[src/rtl/cond_flag_stage.sv]
// Execute->Memory stage: holds the NZCV flag register and evaluates the ARM condition field.
// It gates failed-condition writes and registers results into M. Define COND_SQUASH_CNT_EN to add the SquashCnt output.
module cond_flag_stage #(
    parameter int DATA_W = 32,
    parameter int REG_AW = 4
) (
    input  logic              clk,
    input  logic              reset_n,
    input  logic              ExValid,
    input  logic              Stall,
    input  logic              Flush,
    input  logic [3:0]        Cond,
    input  logic [1:0]        FlagW,
    input  logic              PCS,
    input  logic              RegW,
    input  logic              MemW,
    input  logic              NoWrite,
    input  logic [DATA_W-1:0] ALUResult,
    input  logic [3:0]        ALUFlags,
    input  logic [REG_AW-1:0] WA3,
    output logic [3:0]        Flags,
    output logic              CondEx,
    output logic              ValidM,
    output logic              PCSrcM,
    output logic              RegWriteM,
    output logic              MemWriteM,
    output logic [DATA_W-1:0] ALUResultM,
    output logic [REG_AW-1:0] WA3M
`ifdef COND_SQUASH_CNT_EN
    ,
    output logic [31:0]       SquashCnt
`endif
);

    logic flag_n, flag_z, flag_c, flag_v;
    logic take;

    assign flag_n = Flags[3];
    assign flag_z = Flags[2];
    assign flag_c = Flags[1];
    assign flag_v = Flags[0];

    // Condition is judged on the registered flags only; a flag-setting
    // instruction affects the condition of the instruction after it.
    always_comb begin
        CondEx = 1'b1;
        case (Cond)
            4'b0000: CondEx = flag_z;
            4'b0001: CondEx = ~flag_z;
            4'b0010: CondEx = flag_c;
            4'b0011: CondEx = ~flag_c;
            4'b0100: CondEx = flag_n;
            4'b0101: CondEx = ~flag_n;
            4'b0110: CondEx = flag_v;
            4'b0111: CondEx = ~flag_v;
            4'b1000: CondEx = flag_c & ~flag_z;
            4'b1001: CondEx = ~flag_c | flag_z;
            4'b1010: CondEx = (flag_n == flag_v);
            4'b1011: CondEx = (flag_n != flag_v);
            4'b1100: CondEx = ~flag_z & (flag_n == flag_v);
            4'b1101: CondEx = flag_z | (flag_n != flag_v);
            default: CondEx = 1'b1;
        endcase
    end

    assign take = ExValid & CondEx & ~Stall & ~Flush;

    always_ff @(posedge clk or negedge reset_n) begin
        if (!reset_n) begin
            Flags <= 4'b0000;
        end else begin
            if (take && FlagW[1]) Flags[3:2] <= ALUFlags[3:2];
            if (take && FlagW[0]) Flags[1:0] <= ALUFlags[1:0];
        end
    end

    // Flush outranks Stall; on flush the data fields simply hold.
    always_ff @(posedge clk or negedge reset_n) begin
        if (!reset_n) begin
            ValidM     <= 1'b0;
            PCSrcM     <= 1'b0;
            RegWriteM  <= 1'b0;
            MemWriteM  <= 1'b0;
            ALUResultM <= '0;
            WA3M       <= '0;
        end else if (Flush) begin
            ValidM    <= 1'b0;
            PCSrcM    <= 1'b0;
            RegWriteM <= 1'b0;
            MemWriteM <= 1'b0;
        end else if (!Stall) begin
            ValidM     <= ExValid;
            PCSrcM     <= ExValid & CondEx & PCS;
            RegWriteM  <= ExValid & CondEx & RegW & ~NoWrite;
            MemWriteM  <= ExValid & CondEx & MemW;
            ALUResultM <= ALUResult;
            WA3M       <= WA3;
        end
    end

`ifdef COND_SQUASH_CNT_EN
    always_ff @(posedge clk or negedge reset_n) begin
        if (!reset_n) begin
            SquashCnt <= 32'd0;
        end else if (ExValid && !CondEx && !Stall && !Flush && (SquashCnt != 32'hFFFF_FFFF)) begin
            SquashCnt <= SquashCnt + 32'd1;
        end
    end
`endif

endmodule

[config.mk]
export PLATFORM = asap7
export DESIGN_NAME = cond_flag_stage
export DESIGN_NICKNAME = d
export VERILOG_FILES = /design/src/rtl/cond_flag_stage.sv
export SDC_FILE = /design/constraint.sdc
export NUM_CORES = 1
export LEC_CHECK = 0
export BUFFER_PORTS_ARGS = -buffer_cell BUFx2_ASAP7_75t_R
export CORE_MARGIN = 1
export CORE_UTILIZATION = 35
export CORNER = BC
export DETAILED_ROUTE_END_ITERATION = 12
export GPL_ROUTABILITY_DRIVEN = 1
export PLACE_DENSITY = 0.64
export SLEW_MARGIN = 20
export SYNTH_ARGS = -nofsm -noshare
export SYNTH_HDL_FRONTEND = slang
export SYNTH_SLANG_ARGS = --single-unit
[constraint.sdc]
# times in ps, capacitances in fF
create_clock -name clk -period 210 [get_ports clk]
set_input_delay 0 -clock clk [delete_from_list [all_inputs] [get_ports clk]]
set_output_delay 0 -clock clk [all_outputs]
set_load 3 [all_outputs]
=== Word-level counts from Yosys, hierarchy flattened ===
Index checks and enable logic that the tools add are counted.

* Multiply operators: 0
* Bitwise operators: 18
* Div/mod/pow operators: 0
* Shift operators: 0
* Reductions and logical operators: 4
* Magnitude comparators: 0
* Eq/ne operators: 16
* Add/sub/neg operators: 0
* Multiplexer cells: 9

{| class="wikitable"
|+ Operator list
! kind !! number
|-
| == test 4 bit, second input constant || 6
|-
| == test 4 x 3 -> 1 bit, second input constant || 4
|-
| one-hot mux 1 bit (14 select lines) || 1
|-
| AND 1 bit || 9
|-
| == test 4 x 2 -> 1 bit, second input constant || 2
|-
| 2-to-1 mux 1 bit || 8
|-
| inverter 1 bit || 7
|-
| == test 4 x 1 -> 1 bit, second input constant || 1
|-
| zero test 4 bit || 1
|-
| logical AND 1 bit || 2
|-
| inequality test 2 x 1 -> 1 bit, second input constant || 1
|-
| bitwise OR 1 bit || 2
|-
| AND reduction 2 bit || 1
|-
| == test 1 bit || 1
|-
| inequality test 1 bit || 1
|}

* ROM bits: 0
* Logic and storage cells: 55
* Flip-flop bits (word level): 44
* Bits in writable memories: 0
* Output and inout bits: 45
* Bits in latches: 0
* Memories: 0

=== Depth between registers and ports, before layout ===
Gate-level depths: netlist (run 1).

* Depth after elaboration: 8
* Depth in mapped cells: 7
* Depth with buffers taken out: 6

=== Worst setup path after synthesis (run 1) ===
OpenSTA, ideal clock, no wires.

* Path kind: flip-flop to flip-flop
* From: reg Flags[3]
* To: reg Flags[2]
* Path buffers: 1
* Path slack: 13.7 ps
* Stages on the path, launching flop included: 8
* Required time: 195.3 ps
* Clock period less this slack: 196.3 ps
* Data arrival time: 181.6 ps
* Path through: DFFASRHQNx1 > XNOR2x1 > AO21x2 > NAND3x1 > AND4x1 > BUFx6f > OA31x2 > AO31x2

* Word-level cells in the longest chain between the ends: 7
* Elaborated cells between the ends (all ways): 10

{| class="wikitable"
|+ RTL lines
! item !! RTL line !! RTL
|-
| start, declared || 21 || <nowiki>output logic [3:0] Flags,</nowiki>
|-
| start signal, assigned || 72 || <nowiki>if (take && FlagW[1]) Flags[3:2] <= ALUFlags[3:2];</nowiki>
|-
| inequality test 1 bit / == test 1 bit (equally long branches) || - ||
|-
| bitwise OR 1 bit / AND 1 bit (equally long branches) || 61, 60 ||
|-
| one-hot mux 1 bit (14 select lines) * || 47 || <nowiki>case (Cond)</nowiki>
|-
| AND 1 bit * (3 in a row) || 66 || <nowiki>assign take = ExValid & CondEx & ~Stall & ~Flush;</nowiki>
|-
| logical AND 1 bit * || 72 ||
|}

Every way passes the cells marked *; elsewhere a longest branch is shown, timed or not.
A chain may end at the register's enable or synchronous reset.

=== Worst setup path after layout (run 1) ===
* From: reg Flags[0]
* To: reg Flags[0]

* Word-level cells in the longest chain between the ends: 7
* Elaborated cells between the ends (all ways): 10

{| class="wikitable"
|+ RTL lines
! item !! RTL line !! RTL
|-
| start signal, assigned || 73 || <nowiki>if (take && FlagW[0]) Flags[1:0] <= ALUFlags[1:0];</nowiki>
|-
| inequality test 1 bit / == test 1 bit (equally long branches) || - ||
|-
| bitwise OR 1 bit / AND 1 bit (equally long branches) || 61, 60 ||
|-
| one-hot mux 1 bit (14 select lines) * || 47 ||
|-
| AND 1 bit * (3 in a row) || 66 ||
|-
| logical AND 1 bit * || 73 ||
|}

Marks and branches as above.

==> results of run 1 <==
[registers in the layout (all words and copies together) (netlist names)]
register    count
PCSrcM          1
ALUResultM     32
MemWriteM       1
Flags           4
WA3M            4
RegWriteM       1
ValidM          1
[path summary, 6_finish.rpt]
path                                   start  cells after the start  slack [ps]       endpoint
worst max-delay path                Flags[0]                      8          -4       Flags[0]
worst min-delay path                 reset_n                      5           2       Flags[0]
worst max register to register      Flags[0]                      8          -4       Flags[0]
worst min register to register     RegWriteM                      2          48      RegWriteM
max in group asynchronous            reset_n                      6         148  ALUResultM[7]
min in group clk                ALUResult[3]                      5           3  ALUResultM[3]
[area by class of cell]
cell class                      instances  area, sq um  share of cell area [%]
Sequential cell                        44         16.7                    30.6
Clock inverter                          1        0.102                   0.187
Tap cell                               68         1.98                    3.64
Timing Repair Buffer                  257         19.3                    35.4
Tie cell                               44         1.92                    3.53
Clock buffer                            7        0.773                    1.42
Inverter                               50         2.19                    4.01
Multi-Input combinational cell        109         11.6                    21.2
[cell families after synthesis]
group           after synthesis  synth area share (%)
flops                        44                  53.5
buf+inv                      59                  9.59
compound gates               54                  19.3
xor+xnor                      4                  2.15
other cells                   1                 0.140
simple gates                 51                  15.3
[through the flow]
stage / worst slack, ps / utilization [%]
2_1_floorplan: 13.7 / -
3_3_place_gp: 9.47 / 48.7
3_5_place_dp: 7.53 / 48.7
4_1_cts: -3.87 / 59.2
5_1_grt: -10.7 / 63.2
6_report: -4.03 / 63.2
[timing repair]
action / 4_1_cts / 5_1_grt
setup endpoints to repair: 1 / 8
setup buffers: 3 / 0
pin swaps: 9 / 0
hold buffers: 103 / 48
resized for setup: 4 / 0
endpoints found under the hold margin: 88 / 55
[layout by cell type (no fill, tap or decap)]
cell,count
XNOR2x2_ASAP7_75t_R,2
BUFx12f_ASAP7_75t_R,1
NOR2x2_ASAP7_75t_R,2
AOI21x1_ASAP7_75t_R,1
BUFx12_ASAP7_75t_R,1
BUFx6f_ASAP7_75t_R,5
NOR2x1_ASAP7_75t_R,38
AO21x1_ASAP7_75t_R,40
TIEHIx1_ASAP7_75t_R,44
AO31x2_ASAP7_75t_R,4
NAND2x1_ASAP7_75t_R,2
XNOR2x1_ASAP7_75t_R,2
AND4x1_ASAP7_75t_R,2
INVx5_ASAP7_75t_R,1
AO21x2_ASAP7_75t_R,1
AO32x1_ASAP7_75t_R,3
INVx1_ASAP7_75t_R,50
AND2x2_ASAP7_75t_R,5
NAND3x1_ASAP7_75t_R,1
BUFx3_ASAP7_75t_R,2
BUFx2_ASAP7_75t_R,254
DFFASRHQNx1_ASAP7_75t_R,44
AO221x1_ASAP7_75t_R,1
NOR3x2_ASAP7_75t_R,1
BUFx8_ASAP7_75t_R,1
OA31x2_ASAP7_75t_R,4
[report_power, final]
| part | internal [mW] | switching [mW] |
|---|---|---|
| clock | 0.0906 | 0.108 |
| combinational | 0.238 | 0.187 |
| sequential | 0.304 | 0.0367 |
[worst reg2reg max path: cells and delay by family, from the launching register on]
family / cells / stage delay (ps)
compound gates: 3 / 63
buf+inv: 2 / 29
simple gates: 2 / 34
flops: 1 / 54
xor+xnor: 1 / 24
[metal layers]
layer / global-route usage [%] / part of all wire, %
M4: 3.91 / 11
M6: 0 / 0
M2: 14.3 / 36
M7: 0 / 0
M3: 14.0 / 48
M5: 2.49 / 4.9
==> metrics.yaml, run 1 <==
synth_seq_area_share_pct: 53.5
cp.required_ps: 240
crit_path_start_kind: "register"
avgViaCountPerCell: 5.12
yosys-top-cells-count: "INVx1_ASAP7_75t_R (50), DFFASRHQNx1_ASAP7_75t_R (44), AO21x1_ASAP7_75t_R (40), NOR2x1_ASAP7_75t_R (40), BUFx2_ASAP7_75t_R (7)"
globalRouteOverflowTotal: 0
violations: "negative setup slack"
io_buffers: 99
period_needed_ps: 214
final.hold.worst_slack_ps: 2.03
vdd_ir_drop_max_uv: 5160
stdcell_area_sq_um: 54.5
syn-mean-instance-area_sq_um: 0.146
ctsLongestPathBuffers: 2
grt_util_all_layers_pct: 7.06
slowest_stage: "DFFASRHQNx1_ASAP7_75t_R"
grt_pass1_wl_microns: 1240
layout_setup_ws_ps: -4.03
core.rowCount: 34
drt_drc_violations_left: 0
route.final.wire_length_microns: 781
fin_cells: 580
placement.cell_area_sq_um: 42.0
detailed_router_iteration_count_before_antenna_repair: 4
cts.clk_slew.worst_paths_ps: 28
synth_area_sq_um: 31.2
total_leakage_power_nw: 25.2
areaGrowthSynthToFinish_pct: 75.0
num_io_pins: 100
yosys_register_bits: 44
yosysMostFrequentCell: "INVx1_ASAP7_75t_R"
routed_length_per_instance_microns: 1.35
maxCapViolCount: 0
dieWidth_microns: 11.4
grt_start_max_net_pins: 73
numCtsBuffers: 5
run_status: "complete, but fails checks"
layout-drive-gt1-share_pct: 55.5
path_delay_family: "compound AO/OA/AOI/OAI gates"
cts.htree.levels: 2
fmaxAchievable_mhz: 4670
worst_slew_margin_rel_pct: 50.7
drtIter0Drc: 47
placed_cells: 418
m4WireLength_microns: 87
route.vias.total: 2967
postSynth.topFlopCell: "DFFASRHQNx1_ASAP7_75t_R"
asyncSetResetFlopFracSynth_pct: 100
initial_utilization_pct: 36.1
setup_violations: 8
place.gp.congestion: 0.521
period_share_pct: 102
hpwl_microns: 498
synthesis.instances: 213
wl_m2_microns: 279
yosysWarnings: 1
yosys_cell_types: 20
timing.critical_path.cells: "XNOR2x1 > AO21x2 > NAND3x1 > AND4x1 > BUFx6f > BUFx12f > OA31x2 > AO31x2"
worstMarginPinSlew_ps: 158
criticalPathCategory: "register to register"
antennaDiodeCount: 0
core-area_sq_um: 86.3
yosysTopAreaCellShare_pct: 53.5
ant_nets: 0
filler_cell_count: 446
grt_setup_unrepaired: "yes"
critPathArrivalTime_ps: 244
finalPower_uw: 964
tritoncts: "done"
end_kind: "register"
floorplan.die_area_sq_um: 131
synth_top_area_cells: "DFFASRHQNx1_ASAP7_75t_R (54%), AO21x1_ASAP7_75t_R (11%), NOR2x1_ASAP7_75t_R (11%), INVx1_ASAP7_75t_R (7.0%), AO31x2_ASAP7_75t_R (3.0%)"
clock_latency_ps: 39
timing.setup.tns_ps: -18.6
ctsRootBufferMaster: "BUFx2_ASAP7_75t_R"
critical_path_buf_inv_count: 2
m3_wirelength_microns: 376
finalMaxSlewViolations: 0
worst_hold_path_type: "primary input to async pin"
crit_path_max_incr_delay_ps: 54
grt_pass1_vias: 2810
hold_viol: 0
timing.clock.skew_ps: 1.28
pwr_density_cell_nw_per_um2: 17700
crit_path_max_fanout: 5
synth_area_leader_cell: "DFFASRHQNx1_ASAP7_75t_R"
die_y_microns: 11.4
fin_nets: 566
number_of_sinks_driven_by_the_clock_tree: 44
Power figures use the tool's default switching activity.
==> run 2: changes to the inputs <==
- BUFFER_PORTS_ARGS: -buffer_cell BUFx2_ASAP7_75t_R -> default
- DONT_BUFFER_PORTS: default -> 1
- PLACE_DENSITY: 0.64 -> 0.63
==> run 2 against run 1 <==
  * The run now ends clean
  * Via count shrank 4.7%
  * Global-route usage shrank 0.66 points
  * Cell count decreased by 9.3%
  * Maximum frequency up 3.3%
  * Largest power group unchanged
  * Clock power decreased by 20%
  * First-iteration DRC count increased by 6.4%
  * Clock skew up 1.5 ps
  * Die area did not move
==> metrics.yaml, run 2 (same netlist as run 1, synthesis figures left out) <==
cp.required_ps: 210
initial_utilization_pct: 36.1
reg2regPathDepth: 7
core.rowCount: 34
worst_slew_margin_rel_pct: 54.8
areaGrowthSynthToFinish_pct: 60.4
antennaDiodeCount: 0
die_y_microns: 11.4
filler_cell_count: 405
setup_violations: 0
critPathArrivalTime_ps: 207
hold_viol: 0
comb_power_share_pct: 41.6
tritoncts: "done"
fin_nets: 512
largest_registers: "ALUResultM x32, Flags x4, WA3M x4"
place_worst_setup_slack_ps: 8.28
avgViaCountPerCell: 5.37
grt_start_max_net_pins: 63
ctsRootBufferMaster: "BUFx2_ASAP7_75t_R"
crit_path_max_fanout: 6
post_cts.repair.setup_buffers: 0
cts.clk_slew.worst_paths_ps: 35
place.gp.congestion: 0.527
grt_util_all_layers_pct: 6.40
period_needed_ps: 207
worst_hold_path_type: "primary input to async pin"
final.hold.worst_slack_ps: 2.10
criticalPathCategory: "register to output port"
layout-drive-gt1-share_pct: 50.2
crit_path_max_incr_delay_ps: 54
fraction_of_power_consumed_by_sequential_logic_pct: 39.8
finalMaxSlewViolations: 0
multi_input_comb_area_sq_um: 11.6
clock_latency_ps: 41
routed_length_per_instance_microns: 1.53
crit_path_start_kind: "register"
run_status: "finished clean"
core-area_sq_um: 86.3
intPower_uw: 532
timing.critical_path.cells: "AND2x2 > AO21x1 > XNOR2x2 > AO221x1 > BUFx6f > NOR2x2"
grt_pass1_wl_microns: 1110
largest_register_ffs: 32
grt_setup_unrepaired: "yes"
floorplan.die_area_sq_um: 131
final_common_cell: "BUFx2_ASAP7_75t_R"
route.vias.total: 2827
route.final.wire_length_microns: 807
number_of_sinks_driven_by_the_clock_tree: 44
worstMarginPinSlew_ps: 145
timing.clock.skew_ps: 2.80
detailed_router_iteration_count_before_antenna_repair: 4
drtIter0Drc: 50
layout_setup_ws_ps: 2.86
drt_drc_violations_left: 0
mostFrequentLayoutCells: "BUFx2_ASAP7_75t_R (204), INVx1_ASAP7_75t_R (50), DFFASRHQNx1_ASAP7_75t_R (44), TIEHIx1_ASAP7_75t_R (44), AO21x1_ASAP7_75t_R (40)"
total_leakage_power_nw: 22.1
switching_power_uw: 326
hpwl_microns: 455
maxCapViolCount: 0
power.share.switching_pct: 38.0
critical_path.reg2reg.endpoint: "PCSrcM"
grt_pass1_vias: 2376
vdd_ir_drop_max_uv: 5640
clkPwrFrac_pct: 18.6
ctsLongestPathBuffers: 2
pwr_density_cell_nw_per_um2: 17200
regToRegStartpoint: "Flags[0]"
io_buffers: 0
globalRouteOverflowTotal: 0
regToRegSetupSlack_ps: 4
num_io_pins: 100
numCtsBuffers: 5
registers.top_by_ff_count: "ALUResultM"
timing.setup.tns_ps: 0
dieWidth_microns: 11.4
slowest_stage: "DFFASRHQNx1_ASAP7_75t_R"
end_kind: "output port"
regArea_sq_um: 16.7
cts.htree.levels: 2
period_share_pct: 98.6
fmaxAchievable_mhz: 4830
ant_nets: 0
run 2: power by group through the flow:
| stage | logic (mW) | clock network (mW) | registers (mW) |
|---|---|---|---|
| 2_1_floorplan | 0.221 | 0 | 0.345 |
| 3_3_place_gp | 0.239 | 0 | 0.347 |
| 3_5_place_dp | 0.241 | 0 | 0.347 |
| 4_1_cts | 0.314 | 0.164 | 0.340 |
| 5_1_grt | 0.372 | 0.170 | 0.344 |
| 6_report | 0.357 | 0.159 | 0.341 |
run 2: worst max path at each step:
| stage | endpoint | slack, ps | startpoint | cells after the start |
|---|---|---|---|---|
| 3_3_place_gp | Flags[1] | 9 | Flags[0] | 7 |
| 5_1_grt | CondEx | -4 | Flags[0] | 6 |
| 3_5_place_dp | Flags[0] | 8 | Flags[3] | 7 |
| 6_report | CondEx | 3 | Flags[0] | 6 |
| 4_1_cts | CondEx | 0.3 | Flags[0] | 6 |
| 2_1_floorplan | Flags[2] | 14 | Flags[3] | 7 |
run 2: layer usage:
layer | global-route usage [%] | vias to the layer above | routed length, microns
M4 | 3.37 | 47 | 97
M7 | 0 | - | 0
M5 | 2.49 | 0 | 40
M1 | - | 1095 | -
M2 | 13.7 | 1478 | 264
M3 | 12.1 | 207 | 404
M6 | 0 | 0 | 0
run 2: critical path: cells and delay by family (launching register included):
kind,cells,cell delay (ps)
AOI/OAI and AO/OA,2,40
buffers and inverters,1,17
xor gates and xnor gates,1,20
and+or+nand+nor,2,32
DFF,1,54
run 2: cell type report:
class | count | area share (%)
Tie cell | 44 | 3.85
Tap cell | 68 | 3.97
Inverter | 50 | 4.37
Timing Repair Buffer | 203 | 30.1
Multi-Input combinational cell | 109 | 23.1
Clock inverter | 3 | 0.525
Clock buffer | 5 | 0.729
Sequential cell | 44 | 33.4
run 2: stage by stage:
step                      cells  util [%]  area [sq um]  total power [mW]
after global routing        526      58.0          50.0             0.886
after floorplan             256         -          33.1             0.567
after detailed placement    319      40.4          34.8             0.588
after global placement      319      40.4          34.8             0.586
final                       526      58.0          50.0             0.858
after CTS                   428      49.7          42.9             0.818
run 2: what timing repair did:
| item | 4_1_cts | 5_1_grt |
|---|---|---|
| hold buffers | 101 | 98 |
| cloned | 0 | 0 |
| pin swaps | 5 | 2 |
| endpoints found under the hold margin | 88 | 42 |
| endpoints found under the setup margin | 1 | 3 |
| gates resized for setup | 1 | 0 |
